$ cat config.mk
export PLATFORM = asap7
export DESIGN_NAME = ram_reader_flat
export DESIGN_NICKNAME = d
export VERILOG_FILES = /design/src/rtl/ram_reader_pkg.sv /design/src/rtl/ram_reader_if.sv /design/src/rtl/ram_reader_fifo.sv /design/src/rtl/ram_reader.sv /design/src/flat_wrapper.sv
export SDC_FILE = /design/constraint.sdc
export NUM_CORES = 1
export LEC_CHECK = 0
export ABC_AREA = 1
export BUFFER_PORTS_ARGS = -buffer_cell BUFx4_ASAP7_75t_R
export CORE_UTILIZATION = 40
export CORNER = WC
export DETAILED_ROUTE_END_ITERATION = 10
export SYNTH_ARGS = -nofsm -noshare
export SYNTH_HDL_FRONTEND = slang
export SYNTH_SLANG_ARGS = --single-unit
$ cat constraint.sdc
# times in ps, capacitances in fF
create_clock -name clk -period 445 [get_ports clk]
set_input_delay 22.25 -clock clk [delete_from_list [all_inputs] [get_ports clk]]
set_output_delay 22.25 -clock clk [all_outputs]
set_load 2 [all_outputs]
$ cat src/rtl/ram_reader_pkg.sv
// rtl/ram_reader_pkg.sv - shared types and constants for the SDRAM read engine
package ram_reader_pkg;

    localparam int WORD_BITS = 16;
    localparam int LEN_BITS  = 16;

    typedef enum logic [1:0] {
        IDLE  = 2'd0,
        ISSUE = 2'd1,
        WAIT  = 2'd2
    } state_t;

    typedef struct packed {
        logic [WORD_BITS-1:0] data;
        logic                 last;
    } fifo_entry_t;

endpackage

$ cat src/rtl/ram_reader_if.sv
// rtl/ram_reader_if.sv - command, SDRAM and output-stream signals of the read engine
interface ram_reader_if #(
    parameter int ADDR_BITS = 24
);
    import ram_reader_pkg::*;

    logic                 cmd_valid;
    logic                 cmd_ready;
    logic [ADDR_BITS-1:0] cmd_addr;
    logic [LEN_BITS-1:0]  cmd_len;

    logic                 ram_req;
    logic                 ram_ack;
    logic                 ram_we;
    logic [ADDR_BITS-1:0] ram_address;
    logic [WORD_BITS-1:0] ram_data_read;

    logic                 data_valid;
    logic                 data_ready;
    logic [WORD_BITS-1:0] data;
    logic                 data_last;
    logic                 busy;

    // Read engine side
    modport master (
        input  cmd_valid, cmd_addr, cmd_len, ram_ack, ram_data_read, data_ready,
        output cmd_ready, ram_req, ram_we, ram_address, data_valid, data, data_last, busy
    );

    // Command producer / SDRAM controller / consumer side
    modport slave (
        output cmd_valid, cmd_addr, cmd_len, ram_ack, ram_data_read, data_ready,
        input  cmd_ready, ram_req, ram_we, ram_address, data_valid, data, data_last, busy
    );

endinterface

$ cat src/rtl/ram_reader_fifo.sv
// rtl/ram_reader_fifo.sv - first-word-fall-through FIFO of {data, last} entries
module word_fifo
    import ram_reader_pkg::*;
#(
    parameter int DEPTH = 4
) (
    input  logic                     clk,
    input  logic                     reset,
    input  logic                     push_i,
    input  fifo_entry_t              push_entry_i,
    input  logic                     pop_i,
    output fifo_entry_t              head_o,
    output logic                     valid_o,
    output logic [$clog2(DEPTH):0]   count_o
);

    localparam int PTR_BITS = $clog2(DEPTH);
    localparam int CNT_BITS = PTR_BITS + 1;

    fifo_entry_t         mem_q [DEPTH];
    logic [PTR_BITS-1:0] rd_ptr_q;
    logic [PTR_BITS-1:0] wr_ptr_q;
    logic [CNT_BITS-1:0] count_q;

    logic do_pop;
    logic do_push;

    // An empty FIFO ignores pops; a full one only takes a push alongside a pop
    assign do_pop  = pop_i && (count_q != '0);
    assign do_push = push_i && ((count_q != CNT_BITS'(DEPTH)) || do_pop);

    // Storage array; contents are don't-care until written, so no reset needed
    always_ff @(posedge clk) begin
        if (do_push) begin
            mem_q[wr_ptr_q] <= push_entry_i;
        end
    end

    // Pointer and occupancy bookkeeping; reset discards all entries
    always_ff @(posedge clk) begin
        if (reset) begin
            rd_ptr_q <= '0;
            wr_ptr_q <= '0;
            count_q  <= '0;
        end else begin
            if (do_push) begin
                wr_ptr_q <= wr_ptr_q + PTR_BITS'(1);
            end
            if (do_pop) begin
                rd_ptr_q <= rd_ptr_q + PTR_BITS'(1);
            end
            case ({do_push, do_pop})
                2'b10:   count_q <= count_q + CNT_BITS'(1);
                2'b01:   count_q <= count_q - CNT_BITS'(1);
                default: count_q <= count_q;
            endcase
        end
    end

    assign head_o  = mem_q[rd_ptr_q];
    assign valid_o = (count_q != '0);
    assign count_o = count_q;

endmodule

$ cat src/rtl/ram_reader.sv
// rtl/ram_reader.sv - sequential single-word SDRAM reader with buffered stream output
module ram_reader
    import ram_reader_pkg::*;
#(
    parameter int ADDR_BITS  = 24,
    parameter int FIFO_DEPTH = 4
) (
    input  logic         clk,
    input  logic         reset,
    ram_reader_if.master bus
);

    localparam int CNT_BITS = $clog2(FIFO_DEPTH) + 1;

    state_t               state_q,     state_d;
    logic                 ram_req_q,   ram_req_d;
    logic [ADDR_BITS-1:0] address_q,   address_d;
    logic [LEN_BITS-1:0]  remaining_q, remaining_d;
    logic                 busy_q,      busy_d;

    logic                 push;
    fifo_entry_t          push_entry;
    logic                 pop;
    fifo_entry_t          head;
    logic                 head_valid;
    logic [CNT_BITS-1:0]  fifo_count;
    logic                 idle_ready;

    assign idle_ready = (state_q == IDLE);
    assign pop        = head_valid && bus.data_ready;
    assign push_entry = '{data: bus.ram_data_read, last: (remaining_q == LEN_BITS'(1))};

    word_fifo #(
        .DEPTH (FIFO_DEPTH)
    ) u_fifo (
        .clk          (clk),
        .reset        (reset),
        .push_i       (push),
        .push_entry_i (push_entry),
        .pop_i        (pop),
        .head_o       (head),
        .valid_o      (head_valid),
        .count_o      (fifo_count)
    );

    // Next-state: accept commands, issue one read at a time, collect completions
    always_comb begin
        state_d     = state_q;
        ram_req_d   = ram_req_q;
        address_d   = address_q;
        remaining_d = remaining_q;
        busy_d      = busy_q;
        push        = 1'b0;

        // Drop busy once the final buffered word of the final command leaves
        if (pop && head.last && (fifo_count == CNT_BITS'(1)) && (state_q == IDLE)) begin
            busy_d = 1'b0;
        end

        case (state_q)
            IDLE: begin
                if (bus.cmd_valid && (bus.cmd_len != '0)) begin
                    address_d   = bus.cmd_addr;
                    remaining_d = bus.cmd_len;
                    busy_d      = 1'b1;
                    state_d     = ISSUE;
                end
            end
            ISSUE: begin
                // No read is in flight here, so any free slot can be reserved for it
                if (fifo_count < CNT_BITS'(FIFO_DEPTH)) begin
                    ram_req_d = ~ram_req_q;
                    state_d   = WAIT;
                end
            end
            WAIT: begin
                if (bus.ram_ack == ram_req_q) begin
                    push        = 1'b1;
                    address_d   = address_q + ADDR_BITS'(1);
                    remaining_d = remaining_q - LEN_BITS'(1);
                    state_d     = (remaining_q == LEN_BITS'(1)) ? IDLE : ISSUE;
                end
            end
            default: begin
                state_d = IDLE;
            end
        endcase
    end

    // State and datapath registers; an in-flight read is abandoned on reset
    always_ff @(posedge clk) begin
        if (reset) begin
            state_q     <= IDLE;
            ram_req_q   <= 1'b0;
            address_q   <= '0;
            remaining_q <= '0;
            busy_q      <= 1'b0;
        end else begin
            state_q     <= state_d;
            ram_req_q   <= ram_req_d;
            address_q   <= address_d;
            remaining_q <= remaining_d;
            busy_q      <= busy_d;
        end
    end

    assign bus.cmd_ready   = idle_ready && !reset;
    assign bus.ram_req     = ram_req_q;
    assign bus.ram_we      = 1'b0;
    assign bus.ram_address = address_q;
    assign bus.data_valid  = head_valid;
    assign bus.data        = head.data;
    assign bus.data_last   = head_valid && head.last;
    assign bus.busy        = busy_q;

endmodule

$ cat src/flat_wrapper.sv
// flat-port wrapper written by rule: the top's interface ports become plain ports
module ram_reader_flat import ram_reader_pkg::*;
#(
    parameter int ADDR_BITS  = 24,
    parameter int FIFO_DEPTH = 4
)
  (clk, reset, bus_cmd_valid, bus_cmd_addr, bus_cmd_len, bus_ram_ack, bus_ram_data_read, bus_data_ready, bus_cmd_ready, bus_ram_req, bus_ram_we, bus_ram_address, bus_data_valid, bus_data, bus_data_last, bus_busy);
  ram_reader_if #(.ADDR_BITS(ADDR_BITS)) bus_i ();
  input  logic clk;
  input  logic reset;
  input wire logic [$bits(bus_i.cmd_valid)-1:0] bus_cmd_valid;
  input wire logic [$bits(bus_i.cmd_addr)-1:0] bus_cmd_addr;
  input wire logic [$bits(bus_i.cmd_len)-1:0] bus_cmd_len;
  input wire logic [$bits(bus_i.ram_ack)-1:0] bus_ram_ack;
  input wire logic [$bits(bus_i.ram_data_read)-1:0] bus_ram_data_read;
  input wire logic [$bits(bus_i.data_ready)-1:0] bus_data_ready;
  output wire logic [$bits(bus_i.cmd_ready)-1:0] bus_cmd_ready;
  output wire logic [$bits(bus_i.ram_req)-1:0] bus_ram_req;
  output wire logic [$bits(bus_i.ram_we)-1:0] bus_ram_we;
  output wire logic [$bits(bus_i.ram_address)-1:0] bus_ram_address;
  output wire logic [$bits(bus_i.data_valid)-1:0] bus_data_valid;
  output wire logic [$bits(bus_i.data)-1:0] bus_data;
  output wire logic [$bits(bus_i.data_last)-1:0] bus_data_last;
  output wire logic [$bits(bus_i.busy)-1:0] bus_busy;
  assign bus_i.cmd_valid = bus_cmd_valid;
  assign bus_i.cmd_addr = bus_cmd_addr;
  assign bus_i.cmd_len = bus_cmd_len;
  assign bus_i.ram_ack = bus_ram_ack;
  assign bus_i.ram_data_read = bus_ram_data_read;
  assign bus_i.data_ready = bus_data_ready;
  assign bus_cmd_ready = bus_i.cmd_ready;
  assign bus_ram_req = bus_i.ram_req;
  assign bus_ram_we = bus_i.ram_we;
  assign bus_ram_address = bus_i.ram_address;
  assign bus_data_valid = bus_i.data_valid;
  assign bus_data = bus_i.data;
  assign bus_data_last = bus_i.data_last;
  assign bus_busy = bus_i.busy;
  ram_reader #(.ADDR_BITS(ADDR_BITS), .FIFO_DEPTH(FIFO_DEPTH)) u_core (.clk(clk), .reset(reset), .bus(bus_i));
endmodule
$ cat asap7_excerpts/config.mk
# From asap7/config.mk (excerpt)
# A value set with ?= is a default, which the design's own settings replace.
export DONT_USE_CELLS          = *x1p*_ASAP7* *xp*_ASAP7*
export DONT_USE_CELLS          += SDF* ICG*
export PLACE_DENSITY ?= 0.60
export MIN_ROUTING_LAYER       ?= M2
export MIN_CLK_ROUTING_LAYER   ?= M4
export MAX_ROUTING_LAYER       ?= M7
$ cat asap7_excerpts/tech.lef
# From asap7/lef/asap7_tech_1x_201209.lef (excerpt)
LAYER M2
  TYPE ROUTING ;
  DIRECTION HORIZONTAL ;
  WIDTH 0.018 ;
  PITCH 0.045 0.036 ;
END M2
LAYER M3
  TYPE ROUTING ;
  DIRECTION VERTICAL ;
  PITCH 0.036 ;
  WIDTH 0.018 ;
END M3
LAYER M4
  TYPE ROUTING ;
  DIRECTION HORIZONTAL ;
  PITCH 0.048 ;
  WIDTH 0.024 ;
END M4
LAYER M5
  TYPE ROUTING ;
  DIRECTION VERTICAL ;
  PITCH 0.048 ;
  WIDTH 0.024 ;
END M5
LAYER M6
  TYPE ROUTING ;
  DIRECTION HORIZONTAL ;
  PITCH 0.064 ;
  WIDTH 0.032 ;
END M6
LAYER M7
  TYPE ROUTING ;
  DIRECTION VERTICAL ;
  PITCH 0.064 ;
  WIDTH 0.032 ;
  TYPE ROUTING ;
  DIRECTION VERTICAL ;
END M7
# From asap7/lef/asap7sc7p5t_28_R_1x_220121a.lef (excerpt)
SITE asap7sc7p5t
  CLASS CORE ;
  SIZE 0.054 BY 0.270 ;
END asap7sc7p5t
$ cat asap7_excerpts/setRC.tcl
# From asap7/setRC.tcl (excerpt)
# kohm/um and fF/um, for estimates until the routed wires are extracted.
set_layer_rc -layer M2 -resistance 4.62311E-02 -capacitance 1.84542E-01
set_layer_rc -layer M3 -resistance 3.63251E-02 -capacitance 1.53955E-01
set_layer_rc -layer M4 -resistance 2.03083E-02 -capacitance 1.89434E-01
set_layer_rc -layer M5 -resistance 1.93005E-02 -capacitance 1.71593E-01
set_layer_rc -layer M6 -resistance 1.18619E-02 -capacitance 1.76146E-01
set_layer_rc -layer M7 -resistance 1.25311E-02 -capacitance 1.47030E-01
set_wire_rc -signal -resistance 3.23151E-02 -capacitance 1.73323E-01
set_wire_rc -clock -resistance 5.13971E-02 -capacitance 1.44549E-01
$ cat asap7_excerpts/cells.lib
/* Parts of the Liberty data used for synthesis and timing (excerpt, values as in the source). It
   holds, for a selection of cell families, the type with the most instances after synthesis (run
   1). It also covers part of the worst setup path after synthesis (run 1). Delay tables are given
   for some arcs of that path, cut to the rows and columns near its slews and loads. Of an arc's
   conditions, only those that set its delay on the path are kept. All files have the units and
   conditions of the first. Other cells, attributes and tables are omitted. */
/* asap7/lib/NLDM/asap7sc7p5t_AO_RVT_SS_nldm_211120.lib.gz */
library (asap7sc7p5t_AO_RVT_SS_nldm_211120) {
  delay_model : table_lookup;
  capacitive_load_unit (1,ff);
  leakage_power_unit : "1pW";
  time_unit : "1ps";
  voltage_unit : "1V";
  nom_temperature : 100;
  nom_voltage : 0.63;
  operating_conditions (PVT_0P63V_100C) {
    process : 1;
    temperature : 100;
    voltage : 0.63;
  }
  cell (AO21x1_ASAP7_75t_R) {
    area : 0.08748;
    leakage_power () {
      value : 1595.57;
    }
    pin (Y) {
      direction : output;
      function : "(A1 * A2) + (B)";
    }
    pin (A1) {
      direction : input;
      capacitance : 0.514506;
    }
    pin (A2) {
      direction : input;
      capacitance : 0.528252;
    }
    pin (B) {
      direction : input;
      capacitance : 0.529141;
    }
  }
}
/* asap7/lib/NLDM/asap7sc7p5t_INVBUF_RVT_SS_nldm_220122.lib.gz */
library (asap7sc7p5t_INVBUF_RVT_SS_nldm_211120) {
  lu_table_template (delay_template_7x7_x1) {
    variable_1 : input_net_transition;
    variable_2 : total_output_net_capacitance;
  }
  cell (BUFx12f_ASAP7_75t_R) {
    area : 0.26244;
    pin (Y) {
      direction : output;
      function : "A";
      timing () {
        related_pin : "A";
        timing_sense : positive_unate;
        timing_type : combinational;
        cell_rise (delay_template_7x7_x1) {
          index_1 ("20, 40");
          index_2 ("5.76, 11.52, 23.04");
          values ( \
            "26.4584, 30.3715, 37.3318", \
            "32.95, 36.8993, 43.8158" \
          );
        }
      }
    }
    pin (A) {
      direction : input;
      capacitance : 2.17579;
    }
  }
  cell (INVx1_ASAP7_75t_R) {
    area : 0.04374;
    leakage_power () {
      value : 707.158;
    }
    pin (Y) {
      direction : output;
      function : "!A";
    }
    pin (A) {
      direction : input;
      capacitance : 0.578766;
    }
  }
  cell (INVx2_ASAP7_75t_R) {
    area : 0.05832;
    pin (Y) {
      direction : output;
      function : "!A";
      timing () {
        related_pin : "A";
        timing_sense : negative_unate;
        timing_type : combinational;
        cell_rise (delay_template_7x7_x1) {
          index_1 ("40, 80");
          index_2 ("2.88, 5.76");
          values ( \
            "26.0429, 36.1645", \
            "34.8508, 49.1032" \
          );
        }
      }
    }
    pin (A) {
      direction : input;
      capacitance : 1.10936;
    }
  }
}
/* asap7/lib/NLDM/asap7sc7p5t_OA_RVT_SS_nldm_211120.lib.gz */
library (asap7sc7p5t_OA_RVT_SS_nldm_211120) {
  lu_table_template (delay_template_7x7_x1) {
    variable_1 : input_net_transition;
    variable_2 : total_output_net_capacitance;
  }
  cell (OAI21x1_ASAP7_75t_R) {
    area : 0.11664;
    pin (Y) {
      direction : output;
      function : "(!A1 * !A2) + (!B)";
      timing () {
        related_pin : "B";
        timing_sense : negative_unate;
        timing_type : combinational;
        when : "(!A1 * A2)";
        cell_rise (delay_template_7x7_x1) {
          index_1 ("10, 20");
          index_2 ("0.72, 1.44, 2.88");
          values ( \
            "10.0021, 12.4443, 17.2734", \
            "13.127, 16.0985, 20.9088" \
          );
        }
      }
    }
    pin (A1) {
      direction : input;
      capacitance : 1.02824;
    }
    pin (A2) {
      direction : input;
      capacitance : 0.874367;
    }
    pin (B) {
      direction : input;
      capacitance : 1.16756;
    }
  }
}
/* asap7/lib/NLDM/asap7sc7p5t_SEQ_RVT_SS_nldm_220123.lib */
library (asap7sc7p5t_SEQ_RVT_SS_nldm_220123) {
  cell (DFFHQNx1_ASAP7_75t_R) {
    area : 0.2916;
    leakage_power () {
      value : 3148.24;
    }
    pin (QN) {
      direction : output;
      function : "IQN";
    }
    pin (CLK) {
      direction : input;
      capacitance : 0.446638;
    }
    pin (D) {
      direction : input;
      capacitance : 0.524726;
    }
    ff (IQN,IQNN) {
      clocked_on : "CLK";
      next_state : "!D";
    }
  }
}
/* asap7/lib/NLDM/asap7sc7p5t_SIMPLE_RVT_SS_nldm_211120.lib.gz */
library (asap7sc7p5t_SIMPLE_RVT_SS_nldm_211120) {
  lu_table_template (delay_template_7x7_x1) {
    variable_1 : input_net_transition;
    variable_2 : total_output_net_capacitance;
  }
  cell (NAND2x1_ASAP7_75t_R) {
    area : 0.08748;
    leakage_power () {
      value : 1019.9;
    }
    pin (Y) {
      direction : output;
      function : "(!A) + (!B)";
    }
    pin (A) {
      direction : input;
      capacitance : 0.924899;
    }
    pin (B) {
      direction : input;
      capacitance : 0.924444;
    }
  }
  cell (NAND2x2_ASAP7_75t_R) {
    area : 0.1458;
    pin (Y) {
      direction : output;
      function : "(!A) + (!B)";
      timing () {
        related_pin : "A";
        timing_sense : negative_unate;
        timing_type : combinational;
        cell_rise (delay_template_7x7_x1) {
          index_1 ("10, 20, 40, 80");
          index_2 ("2.88, 5.76, 11.52");
          values ( \
            "21.4107, 30.8339, 49.3791", \
            "24.9434, 34.3372, 53.0471", \
            "32.4294, 42.0363, 60.6491", \
            "43.7543, 56.1302, 75.4847" \
          );
        }
      }
    }
    pin (A) {
      direction : input;
      capacitance : 1.79122;
    }
    pin (B) {
      direction : input;
      capacitance : 1.91095;
    }
  }
  cell (NOR2x1_ASAP7_75t_R) {
    area : 0.08748;
    leakage_power () {
      value : 1352.53;
    }
    pin (Y) {
      direction : output;
      function : "(!A * !B)";
    }
    pin (A) {
      direction : input;
      capacitance : 0.940205;
    }
    pin (B) {
      direction : input;
      capacitance : 0.955654;
    }
  }
  cell (NOR2x2_ASAP7_75t_R) {
    area : 0.1458;
    pin (Y) {
      direction : output;
      function : "(!A * !B)";
      timing () {
        related_pin : "B";
        timing_sense : negative_unate;
        timing_type : combinational;
        cell_fall (delay_template_7x7_x1) {
          index_1 ("40, 80");
          index_2 ("2.88, 5.76, 11.52");
          values ( \
            "25.9905, 34.0992, 48.1849", \
            "35.3628, 46.5631, 63.4651" \
          );
        }
      }
    }
    pin (A) {
      direction : input;
      capacitance : 1.81013;
    }
    pin (B) {
      direction : input;
      capacitance : 1.92722;
    }
  }
}
Yosys cells after proc, flatten, opt, wreduce, memory -nomap -nowiden
Memories as Yosys holds them, arrays and structs flattened. A register that Yosys moved wholly into a read port is not among the register bits.
Index checks and enable logic that the tools add are counted.

storage, ports and cells
  bits of input ports = 61
  output and inout port bits = 46
  memory bits (writable) = 68
  memories = 1
  logic and storage cells = 68
  register bits after elaboration = 51

cells by class
  bitwise logic cells = 1
  reductions and logical operators = 19
  eq/ne operators = 11
  magnitude comparators = 1
  mux-type cells = 21
  $add $sub $neg = 6

memories
  memory               words  width  rd ports  clocked after memory_dff  write ports  RTL line               RTL
  u_core.u_fifo.mem_q  4      17     1         1                         1            ram_reader_fifo.sv:20  fifo_entry_t mem_q [DEPTH];

operators with widths
  kind                                                 number
  2-to-1 mux 24 bit                                    2
  case mux 24 bit (2 select lines)                     1
  2-to-1 mux 16 bit                                    2
  case mux 16 bit (2 select lines)                     1
  adder 24 x 1 -> 24 bit (second input constant)       1
  == test 16 x 1 -> 1 bit (second input constant)      1
  nonzero test 16 bit                                  1
  subtractor 16 x 1 -> 16 bit (second input constant)  1
  2-to-1 mux 2 bit                                     5
  logical AND 1 bit                                    9
  2-to-1 mux 1 bit                                     8
  case mux 2 bit (3 select lines)                      1
  case mux 3 bit (2 select lines)                      1
  AND reduction 3 bit                                  2
  adder 2 x 1 -> 2 bit (second input constant)         2
  == test 2 x 1 -> 1 bit (second input constant)       2
  == test 2 bit (second input constant)                2
  != test 2 x 1 -> 1 bit (second input constant)       2
  nonzero test 2 bit                                   2
  adder 3 x 1 -> 3 bit (second input constant)         1
  == test 3 x 1 -> 1 bit (second input constant)       1
  < comparator 3 bit (second input constant)           1
  != test 3 bit (second input constant)                1
  nonzero test 3 bit                                   1
  other kinds (8)                                      8

Logic depth before layout (Yosys ltp)
Gate-level depths: netlist (run 1).

  depth in word-level cells = 8
  mapped depth = 10
  depth with buffers taken out = 9

Modules after synthesis
Synthesis (run 1) repeated with hierarchy kept, for this count alone.

second synthesis, totals
  cell total of the unflattened synthesis = 906
  area, all modules = 107.761 um^2

by module, submodules not included
  module      cells each  instances  area each (um^2)
  word_fifo   428         1          54.646
  ram_reader  478         1          53.115

Worst setup path after synthesis (run 1)
No wires, ideal clock.

  path type = reg2reg
  start = reg u_core.state_q[0]
  end = mem u_core.u_fifo.mem_q[2][3] (netlist name)
  buffers on the path = 2
  clock period less this slack = 423.2 ps
  stages on the path, launching flop included = 11
  path slack = 21.8 ps
  setup time = 30.0 ps
  arrival = 393.2 ps
  cell sequence = DFFHQNx1 > INVx2 > NOR2x2 > NAND2x2 > INVx3 > NAND2x2 > OR3x1 > BUFx6f > BUFx12f > NAND2x2 > OAI21x1

between the ends
  word-level cells in the longest chain between the ends = 5

ends and longest elaborated chain
  what                                    RTL line               RTL
  start, declared                         ram_reader.sv:15       state_t state_q, state_d;
  start signal, assigned                  ram_reader.sv:99       state_q <= state_d;
  == test 2 bit                           ram_reader.sv:60       case (state_q)
  2-to-1 mux 1 bit                        ram_reader.sv:60
  logical AND 1 bit                       ram_reader_fifo.sv:30  assign do_push = push_i && ((count_q != CNT_BITS'(DEPTH)) || do_pop);
  2-to-1 mux 1 bit                        ram_reader_fifo.sv:34  if (do_push) begin
  2-to-1 mux 1 bit (not written as such)  ram_reader_fifo.sv:35  mem_q[wr_ptr_q] <= push_entry_i;
  end, declared                           ram_reader_fifo.sv:20

Every way passes these cells.

The excerpt's cells in the synthesized netlist (run 1)
cells by type
  cell type         number  area (um^2)
  AO21x1            138     12.072
  NOR2x1            129     11.285
  INVx1             124     5.424
  DFFHQNx1          121     35.284
  NAND2x1           119     10.410
  OAI21x1           93      10.848
  NAND2x2           23      3.353
  BUFx12f           4       1.050
  NOR2x2            2       0.292
  INVx2             2       0.117
  other types (23)  181     19.187
  total             936     109.321

Cell delays on the worst setup path before layout (run 1)
No wires, ideal clock.

start of the path
  path type = reg2reg
  clock arrival at the launching flip-flop = 0.0 ps

arc by arc
  cell type  pins       edges         input slew (ps)  fanout  load capacitance (fF)  cell delay (ps)  output arrival (ps)
  DFFHQNx1   CLK to QN  rise to fall  0.0              7       4.93                   102.1            102.1
  INVx2      A to Y     fall to rise  74.0             3       2.98                   34.0             136.1
  NOR2x2     B to Y     rise to fall  41.0             8       5.59                   33.9             170.0
  NAND2x2    A to Y     fall to rise  49.4             4       4.42                   40.6             210.6
  INVx3      A to Y     rise to fall  48.8             5       4.81                   25.9             236.5
  NAND2x2    A to Y     fall to rise  27.3             4       2.98                   28.0             264.5
  OR3x1      A to Y     rise to rise  34.0             1       1.12                   31.0             295.5
  BUFx6f     A to Y     rise to rise  21.9             7       9.00                   34.2             329.7
  BUFx12f    A to Y     rise to rise  27.5             10      19.11                  37.4             367.1
  NAND2x2    B to Y     rise to fall  30.6             1       1.17                   15.1             382.2
  OAI21x1    B to Y     fall to rise  15.7             1       0.52                   11.0             393.2

at the end point
  arrival = 393.2 ps
  required time = 415.0 ps
  path slack = 21.8 ps

==> metrics.yaml, run 1 <==
placement:
  dpl_worst_slack_ps: 20.3
  hpwlAfterDp_mm: 1.57
  place.gp.congestion: 0.522
  io_buffer_count: 105
  dp_cells: 1143
yosys:
  ys_seq_area_frac: 0.323
  synthCells: 936
  synth_simple_gate_area_frac: 0.290
  ys_async_sr_fraction: 0
  synth_comb_area_leader: "simple AND/OR/NAND/NOR gates"
  syn-num-nets: 997
  synth_compound_area_frac: 0.273
  ys_ff_latch: 121
  yosysWarnings: 1
  synthFlopType: "DFFHQNx1"
  ys_types: 33
  synth_area_sq_um: 109
  synth_adder_area_share: 0
  postSynthAreaPerCell_sq_um: 0.117
  synth_xor_area_frac: 0.0132
clock_tree:
  clock-sinks: 121
  h-tree-depth: 4
  root_buffer: "BUFx4"
  cts_tree: "built"
  path_clk_slew_ps: 23
  cts-buffers-inserted: 17
  cts.path.max_buffers: 2
  insertion_delay_ps: 125
hold_path:
  min_path_cells: 5
  min_path_type: "in -> reg"
routing:
  drt_iter0_markers: 118
  firstDrtPassIters: 3
  viasPerCell: 6.17
  dr_wl_m3_mm: 1.07
  routedLengthm2_um: 931
  routed.top_layer: "M5"
  vias: 8101
  wl_m4_um: 158
  wl_per_cell_um: 1.69
  wirelength_mm: 2.22
  ant_nets: 0
  drc_errors: 0
grt:
  grt_start_max_net_pins: 42
  overflow: 0
  grt_pass1_wl_mm: 3.64
  grt_pass1_vias: 7889
  track_usage: 0.0802
job:
  drv_cap: 0
critical_path:
  critPathMaxFanout: 32
  path_class: "reg -> out"
  cp-start-kind: "flop"
  cp_common_cell: "AO21x1"
  reg2regPathDepth: 8
  path_cells: "BUFx12f -> AO21x1 -> AO21x1 -> NAND2x1 -> BUFx4"
  crit_arrival_ps: 427
  cp_top_family: "flip-flops"
  cp.required_ps: 423
  cp_slowest_cell: "DFFHQNx2"
  cp.depth: 5
  max_stage_delay_ps: 118
  cp-end-kind: "output pin"
  cp_num_buf_inv: 2
sta:
  skew_ps: 9.17
  fin_crit_ps: 449
  setup_violations: 10
  tightest_slew_ps: 216
  hold_viol: 0
  max_slew_margin: 0.326
  drv_slew: 0
  layout_setup_ws_ps: -4.25
  rsz0062_at_grt: "yes"
  tns_ps: -23.4
  fin_crit_sh: 1.01
  fmax_mhz: 2230
cells_and_area:
  multi_input_area_sq_um: 63.0
  post-route-util: 0.521
  seqCellArea_sq_um: 35.3
  syn_to_final_growth_pct: 27.2
  n_antenna_cell: 0
  fillCellCount: 1453
  final_layout_size_suffix_gt1_frac: 0.321
  final_nets: 1242
  fin_cells: 1313
floorplan:
  die-height_um: 18.5
  num_io_pins: 107
  core_sq_um: 267
  die_w_um: 18.5
  die-area_sq_um: 343
  start_util: 0.410
  rows: 60
run_status:
  violations: "setup timing"
  outcome: "complete, but fails checks"
power_and_ir_drop:
  p_leak_nw: 1710
  power_mw: 1.29
  peakVddDrop_mv: 6.27
  power_density_nw_per_um2: 9300
logic make-up after synthesis:
group	count (synthesis)
xor+xnor	9
compound gates	290
flops	121
simple gates	335
other cells	1
buf+inv	180
placed cells by master, fill, tap and decap left out, types with 2 or more instances in the layout:
cell,count
BUFx2,154
AO21x1,138
NOR2x1,129
INVx1,121
DFFHQNx1,120
NAND2x1,119
BUFx4,98
OAI21x1,93
AOI21x1,48
AND2x2,24
NAND2x2,23
BUFx10,17
BUFx6f,16
OR3x1,9
AND3x1,9
NAND3x1,7
XOR2x2,6
OA21x2,6
AND4x1,5
NOR3x1,5
BUFx3,5
INVx3,4
BUFx4f,4
INVx2,3
XNOR2x2,3
CKINVDCx5p33,3
INVx6,3
NOR2x2,2
OR2x2,2
AO22x1,2
BUFx24,2
INVx5,2
BUFx12f,2
worst paths after layout:
path,startpoint,to,slack (ps)
setup / recovery,flop,bus_data[3],-4
hold / removal,bus_cmd_len[0],u_core.remaining_q[0],4
setup reg to reg,u_core.bus.ram_req,u_core.u_fifo.mem_q[1][15],11
hold reg to reg,u_core.bus.ram_address[2],u_core.bus.ram_address[2],90
worst register-to-register path: stages (launching register included):
cell and delay [ps]:
DFFHQNx1 84, XOR2x2 64, NAND2x2 25, INVx3 27
AND4x1 49, BUFx5 71, NOR2x1 41, AO21x1 36
BUFx2 29
synth_stat cells (9+ instances only):
cell      count  area share
DFFHQNx1    121        0.32
NAND2x2      23       0.031
OR3x1         9      0.0072
INVx1       124       0.050
AO21x1      138        0.11
NAND2x1     119       0.095
AOI21x1      48       0.051
AND2x2       24       0.019
OAI21x1      93       0.099
AND3x1        9      0.0072
BUFx2        32       0.021
NOR2x1      129        0.10
layout make-up:
| class | count | area share |
|---|---|---|
| clock buffer | 20 | 0.0320 |
| clock inverter | 11 | 0.0145 |
| inverter | 127 | 0.0410 |
| multi-input combinational | 634 | 0.453 |
| sequential | 121 | 0.254 |
| tap | 120 | 0.0252 |
| tie | 1 | 0.000315 |
| timing repair buffer | 279 | 0.180 |
through the flow:
step / hold WS [ps] / cell area [sq um]
final: 3.53 / 139
after global routing: 0.493 / 139
after CTS: 0.289 / 138
after detailed placement: 75.5 / 121
after global placement: 75.2 / 121
after floorplan: 35.0 / 109
flip-flops by register name, indices dropped and copies added, names as in the netlist, named ones only:
signal and flops:
u_core.bus.busy 1, u_core.remaining_q 16, u_core.u_fifo.wr_ptr_q 2, u_core.bus.ram_req 1
u_core.state_q 2, u_core.u_fifo.mem_q 68, u_core.u_fifo.rd_ptr_q 2, u_core.u_fifo.count_o 3
u_core.bus.ram_address 24
power breakdown:
part	leakage, nW	internal (mW)	total (mW)	switching [mW]
Clock	114	0.180	0.304	0.124
Sequential	354	0.363	0.415	0.0521
Combinational	1240	0.287	0.574	0.286
Total	1710	0.829	1.29	0.462
routing by layer:
layer / up-vias / track usage
M1: 3464 / -
M2: 4305 / 0.184
M3: 278 / 0.162
M4: 54 / 0.0248
M5: 0 / 0.0210
M6: 0 / 0
M7: - / 0
what timing repair did:
item / in CTS / in global routing
resized for setup: 17 / 28
endpoints found under the setup margin: 17 / 25
hold buffers: 132 / 2
setup buffers: 2 / 1
endpoints found under the hold margin: 110 / 2
gates cloned: 0 / 2
pin swaps: 0 / 5
Note: power is estimated with default switching activity, not from simulation.
==> run 2: changes to the inputs <==
Settings changed: SYNTH_HIERARCHICAL from default to 1, SYNTH_MINIMUM_KEEP_SIZE from default to 0.
==> run 2 against run 1 <==
- the flow still finishes with violations (setup timing)
- synthesized cell count is 3.2% lower
- clock power about the same
- register-to-register slack better by 8 ps
- sequential power down 16%
- fmax rose by 0.12%
- design area decreased by 0.66%
- power fell by 24%
- cell count is 1.6% lower
- global-route usage up 0.12 points
- sequential share of layout area grew 0.17 points
- largest cell class unchanged
- highest routed layer unchanged
==> metrics.yaml, run 2 <==
placement:
  hpwlAfterDp_mm: 1.55  # -1.4%
  place.gp.congestion: 0.531  # +1.7%
  io_buffer_count: 105  # unchanged
grt:
  grt_start_max_net_pins: 53  # +26%
  grt.m2_usage: 0.187  # +0.00292
  grt_use_m4: 0.0263  # +0.00157
  grt_busiest_layer: "M2"
  grt_pass1_vias: 7820  # -0.87%
  overflow: 0  # unchanged
  grt_pass1_wl_mm: 3.65  # +0.28%
  m3_usage: 0.165  # +0.00333
  track_usage: 0.0813  # +0.00115
yosys:
  ys_seq_area_frac: 0.327  # +0.00467
  ys_async_sr_fraction: 0  # unchanged
  syn-num-nets: 967  # -3.0%
  postSynthAreaPerCell_sq_um: 0.119  # +1.8%
  ys_types: 33  # unchanged
  synth_xor_area_frac: 0.0119  # -0.00130
  ys_ff_latch: 121  # unchanged
  synth_compound_area_frac: 0.290  # +0.0164
  synthTopCellsByArea: "DFFHQNx1, OAI21x1, NAND2x1, AO21x1, NOR2x1"
  synthFlopType: "DFFHQNx1"
  synth_most_common_cell: "NAND2x1"
  synthCells: 906  # -3.2%
  synth_comb_area_leader: "compound AO/OA/AOI/OAI gates"
  synth_area_sq_um: 108  # -1.4%
  yosysWarnings: 34  # +33
  synth_simple_gate_area_frac: 0.274  # -0.0160
  yosysTopAreaCell: "DFFHQNx1"
  synth_top_area_frac: 0.327  # +0.00467
  synth_adder_area_share: 0  # unchanged
  synth_commonest_cells: "NAND2x1, DFFHQNx1, INVx1"
critical_path:
  crit_arrival_ps: 426  # about the same
  cp_top_family: "flip-flops"
  path_class: "reg -> out"
  cp.required_ps: 423  # about the same
  cp-start-kind: "flop"
  max_stage_delay_ps: 112  # -6 ps
  cp_num_buf_inv: 2  # unchanged
  cp_slowest_cell: "DFFHQNx2"
  path_cells: "BUFx6f -> AO21x1 -> AO21x1 -> NAND2x1 -> BUFx4"
  reg2regPathDepth: 9  # +1
  critPathMaxFanout: 21  # -34%
  cp.depth: 5  # unchanged
  cp_common_cell: "AO21x1"
  cp-end-kind: "output pin"
sta:
  fmax_mhz: 2230  # +0.12%
  setup_violations: 6  # -4
  layout_setup_ws_ps: -3.71  # +0.546 ps
  hold_viol: 0  # unchanged
  drv_slew: 0  # unchanged
  max_slew_margin: 0.400  # +0.0739
  tns_ps: -17.7  # +5.71 ps
  hold_slack_ps: 2.47  # -1.06 ps
  tightest_slew_ps: 192  # -23.6 ps
  skew_ps: 7.93  # -1.24 ps
  fin_crit_sh: 1.01  # -0.00123
  rsz0062_at_grt: "yes"
  fin_crit_ps: 449  # -0.546 ps
routing:
  wirelength_mm: 2.20  # -1.1%
  routedLengthm2_um: 944  # +1.4%
  vias: 7934  # -2.1%
  ant_nets: 0  # unchanged
  dr_wl_m3_mm: 1.07  # -0.19%
  viasPerCell: 6.14  # -0.47%
  drc_errors: 0  # unchanged
  drt_iter0_markers: 140  # +19%
  firstDrtPassIters: 3  # unchanged
  wl_m4_um: 130  # -18%
  wl_per_cell_um: 1.70  # +0.48%
cells_and_area:
  final_nets: 1220  # -1.8%
  final_common_cell: "BUFx2"
  post-route-util: 0.521  # about the same
  largest_reg_flops: 68  # unchanged
  n_antenna_cell: 0  # unchanged
  regMostFlops: "u_core/u_fifo/mem_q"
  syn_to_final_growth_pct: 28.2
  fillCellCount: 1447  # -0.41%
  layout_common_cells: "BUFx2, NAND2x1, DFFHQNx1"
  final_layout_size_suffix_gt1_frac: 0.348  # +0.0271
floorplan:
  die-area_sq_um: 339  # -1.3%
  die_w_um: 18.4  # -0.64%
  start_util: 0.407  # -0.00318
  rows: 60  # unchanged
  die-height_um: 18.4  # -0.64%
  core_sq_um: 265  # -0.66%
  num_io_pins: 107  # unchanged
hold_path:
  min_path_cells: 5  # unchanged
  min_path_type: "in -> reg"
clock_tree:
  h-tree-depth: 4  # unchanged
  clock-sinks: 121  # unchanged
  cts_tree: "built"
  cts.path.max_buffers: 2  # unchanged
  cts-buffers-inserted: 17  # unchanged
  insertion_delay_ps: 124  # about the same
  root_buffer: "BUFx4"
  path_clk_slew_ps: 23  # about the same
job:
  drv_cap: 0  # unchanged
power_and_ir_drop:
  peakVddDrop_mv: 3.24  # -48%
  power_density_nw_per_um2: 7120  # -23%
  p_leak_nw: 1780  # +4.1%
run_status:
  outcome: "complete, but fails checks"
  violations: "setup timing"
==> run 2: cell count changes after synthesis, sizes merged, moves of 5 or more <==
| cell | change |
|---|---|
| OR3 | -5 |
| AO21 | -24 |
| AND2 | +15 |
| NOR2 | -36 |
| NAND2 | +5 |
| OAI21 | +8 |
| AOI21 | +11 |
| BUF | -6 |
| INV | -6 |
==> run 2: kinds of logic (layout without fill, tap and decap cells) <==
| family | after synthesis | in the layout |
|---|---|---|
| and+or+nand+nor | 315 | 315 |
| AOI/OAI and AO/OA | 293 | 293 |
| buffers and inverters | 168 | 434 |
| DFF | 121 | 121 |
| xor gates and xnor gates | 8 | 8 |
| other | 1 | 1 |
==> run 2: final cells by class <==
cell class	count	area [sq um]	share of cell area
clock buffers	21	4.52	0.0327
clock inverters	11	1.81	0.0131
inverters	121	5.50	0.0398
multi-input cells	616	62.1	0.450
flip-flops and latches	121	35.3	0.256
well taps	120	3.50	0.0253
tie cells	1	0.0437	0.000317
repair buffers	281	25.3	0.183
==> run 2: final timing paths <==
path | from | endpoint | slack [ps]
setup / recovery | flop | bus_data[14] | -4
hold / removal | bus_cmd_addr[16] | u_core/bus.ram_address[16] | 2
setup reg to reg | u_core/bus.ram_req | u_core/u_fifo/mem_q[3][11] | 18
hold reg to reg | u_core/u_fifo/mem_q[2][15] | u_core/u_fifo/mem_q[2][15] | 76
==> run 2: repair_timing <==
action                                 in CTS  in global routing
resized for setup                          24                  9
endpoints found under the hold margin     115                  2
hold buffers                              115                  2
setup endpoints to repair                  17                 26
setup buffers                               6                  2
pin swaps                                   6                  2
==> run 2: worst reg2reg max path, stage delays in order, from the launching register on <==
cell	delay (ps)
DFFHQNx1	85
XOR2x2	62
AND2x4	41
INVx2	18
AOI21x1	37
NAND2x2	27
NOR2x2	36
BUFx6f	47
NOR2x1	25
AO21x2	39
==> run 2: per-stage QoR <==
| stage | power (mW) | instances | setup slack, ps | cell area, sq um |
|---|---|---|---|---|
| finish | 0.983 | 1292 | -3.71 | 138 |
| global route | 1.02 | 1292 | -20.4 | 138 |
| CTS | 0.989 | 1288 | -6.95 | 138 |
| detailed placement | 0.672 | 1135 | 12.3 | 122 |
| global placement | 0.671 | 1135 | 17.2 | 122 |
| floorplan | 0.590 | 906 | 0.548 | 108 |
==> run 2: routing by layer <==
layer	part of all wire	vias to the layer above
M7	0	-
M4	0.059	58
M5	0.023	0
M1	-	3403
M6	0	0
M2	0.43	4223
M3	0.49	250
==> run 2: where the power goes <==
group,total [mW],internal [mW],leakage (nW),switching [mW]
sequential,0.348,0.321,353,0.0273
clock,0.305,0.181,115,0.123
combinational,0.330,0.166,1310,0.163
==> run 3: changes to the inputs <==
Settings changed: SETUP_SLACK_MARGIN from default to 40.0.
==> run 3 against run 2 <==
- the flow still finishes with violations (setup timing)
- flip-flop and latch count unchanged
- sequential share of layout area decreased by 1.9 points
- critical path depth is 1 higher
- largest cell class unchanged
==> metrics.yaml, run 3 (synthesized netlist as in run 2, its figures left out) <==
run_status:
  outcome: "complete, but fails checks"
  violations: "setup timing"
power_and_ir_drop:
  power_mw: 1.02  # +4.0%
  power_density_nw_per_um2: 6840  # -3.9%
  p_leak_nw: 2070  # +17%
  peakVddDrop_mv: 4.45  # +37%
routing:
  routedLengthm2_um: 997  # +5.6%
  wirelength_mm: 2.50  # +14%
  wl_m4_um: 151  # +16%
  drc_errors: 0  # unchanged
  ant_nets: 0  # unchanged
  wl_per_cell_um: 1.85  # +9.0%
  vias: 8371  # +5.5%
  viasPerCell: 6.21  # +1.1%
  routed.top_layer: "M5"
  firstDrtPassIters: 3  # unchanged
  dr_wl_m3_mm: 1.29  # +21%
  drt_iter0_markers: 122  # -13%
placement:
  io_buffer_count: 105  # unchanged
  hpwlAfterDp_mm: 1.57  # +1.3%
  place_area_sq_um: 123  # +0.75%
  place.gp.congestion: 0.531  # +0.11%
  dpl_worst_slack_ps: 11.7  # -0.624 ps
cells_and_area:
  largest_reg_flops: 68  # unchanged
  final_common_cell: "BUFx2"
  post-route-util: 0.564  # +0.0426
  layout_common_cells: "BUFx2, DFFHQNx1, INVx1"
  n_antenna_cell: 0  # unchanged
  final_layout_size_suffix_gt1_frac: 0.425  # +0.0770
  final_nets: 1276  # +4.6%
  regMostFlops: "u_core/u_fifo/mem_q"
  design_area_sq_um: 149  # +8.2%
  syn_to_final_growth_pct: 38.7
sta:
  skew_ps: 8.86  # +0.931 ps
  drv_slew: 0  # unchanged
  hold_viol: 0  # unchanged
  fin_crit_sh: 1.01  # +0.00134
  fin_crit_ps: 449  # +0.595 ps
  layout_setup_ws_ps: -4.30  # -0.595 ps
  max_slew_margin: 0.514  # +0.114
  rsz0062_at_grt: "yes"
  fmax_mhz: 2230  # -0.13%
  tightest_slew_ps: 156  # -36.4 ps
  setup_violations: 12  # +6
floorplan:
  die-area_sq_um: 339  # unchanged
  rows: 60  # unchanged
  core_sq_um: 265  # unchanged
  die-height_um: 18.4  # unchanged
  num_io_pins: 107  # unchanged
  die_w_um: 18.4  # unchanged
  start_util: 0.407  # unchanged
clock_tree:
  cts.path.max_buffers: 2  # unchanged
  cts-buffers-inserted: 17  # unchanged
  cts_tree: "built"
  path_clk_slew_ps: 23  # about the same
  h-tree-depth: 4  # unchanged
  clock-sinks: 121  # unchanged
  insertion_delay_ps: 127  # +2 ps
  root_buffer: "BUFx4"
critical_path:
  cp.required_ps: 423  # about the same
  cp-end-kind: "output pin"
  cp-start-kind: "flop"
  rr_startpoint: "u_core/u_fifo/count_o[1]"
  r2r_slack_ps: 22  # +4 ps
  path_class: "reg -> out"
  crit_arrival_ps: 427  # about the same
  critPathMaxFanout: 8  # -62%
grt:
  grt_pass1_vias: 7863  # +0.55%
  overflow: 0  # unchanged
  grt_pass1_wl_mm: 3.84  # +5.4%
  track_usage: 0.0872  # +0.00590
  grt_start_max_net_pins: 49  # -7.5%
hold_path:
  hold_start: "bus_cmd_addr[1]"
  min_path_type: "in -> reg"
job:
  drv_cap: 0  # unchanged
==> run 3: changes by cell type in the layout (fill, tap and decap cells not counted), sizes merged <==
cell	change
BUF	+55
CKINVDC	-1
INV	+2
==> run 3: final timing paths <==
kind                               endpoint  cells after the start
hold / removal    u_core/bus.ram_address[1]                      5
hold reg to reg   u_core/u_fifo/mem_q[2][0]                      1
setup / recovery                bus_data[3]                      6
setup reg to reg  u_core/u_fifo/mem_q[1][2]                     10
==> run 3: cell type report <==
| class | instances | area [sq um] |
|---|---|---|
| Sequential cell | 121 | 35.3 |
| Inverter | 121 | 5.61 |
| Timing Repair Buffer | 336 | 33.2 |
| Timing Repair inverter | 1 | 0.0583 |
| Tap cell | 120 | 3.50 |
| Clock inverter | 11 | 1.60 |
| Tie cell | 1 | 0.0437 |
| Fill cell | 1376 | 116 |
| Clock buffer | 21 | 4.52 |
| Multi-Input combinational cell | 616 | 65.6 |
==> run 3: repair_timing <==
item,CTS,global route
hold buffers,115,5
pin swaps,25,25
setup buffers,17,28
gates cloned,9,8
hold endpoints to repair,105,6
setup endpoints to repair,113,109
gates resized for setup,86,82
==> run 3: per-stage QoR <==
step	setup TNS [ps]	hold slack, ps	std cells
finish	-18.1	4.36	1348
floorplan	0	13.6	906
global route	-277	0.493	1348
global placement	0	75.5	1134
CTS	-13.6	0.227	1307
detailed placement	0	75.4	1134
==> run 3: report_power, final <==
group          internal [mW]  switching [mW]  total, mW
Combinational          0.186           0.179      0.367
Clock                  0.182           0.125      0.307
Sequential             0.321          0.0274      0.348
Total                  0.688           0.332       1.02
==> run 3: layer usage <==
layer | global-route usage | vias to the layer above
M1 | - | 3514
M2 | 0.193 | 4482
M3 | 0.184 | 311
M4 | 0.0236 | 64
M5 | 0.0243 | 0
M6 | 0 | 0
M7 | 0 | -
==> run 3: critical path, stage by stage (launching register included) <==
cell and delay, ps:
DFFHQNx2 102, BUFx6f 39, BUFx3 35, BUFx12f 32, AO21x1 34, NAND2x1 27, BUFx6f 30
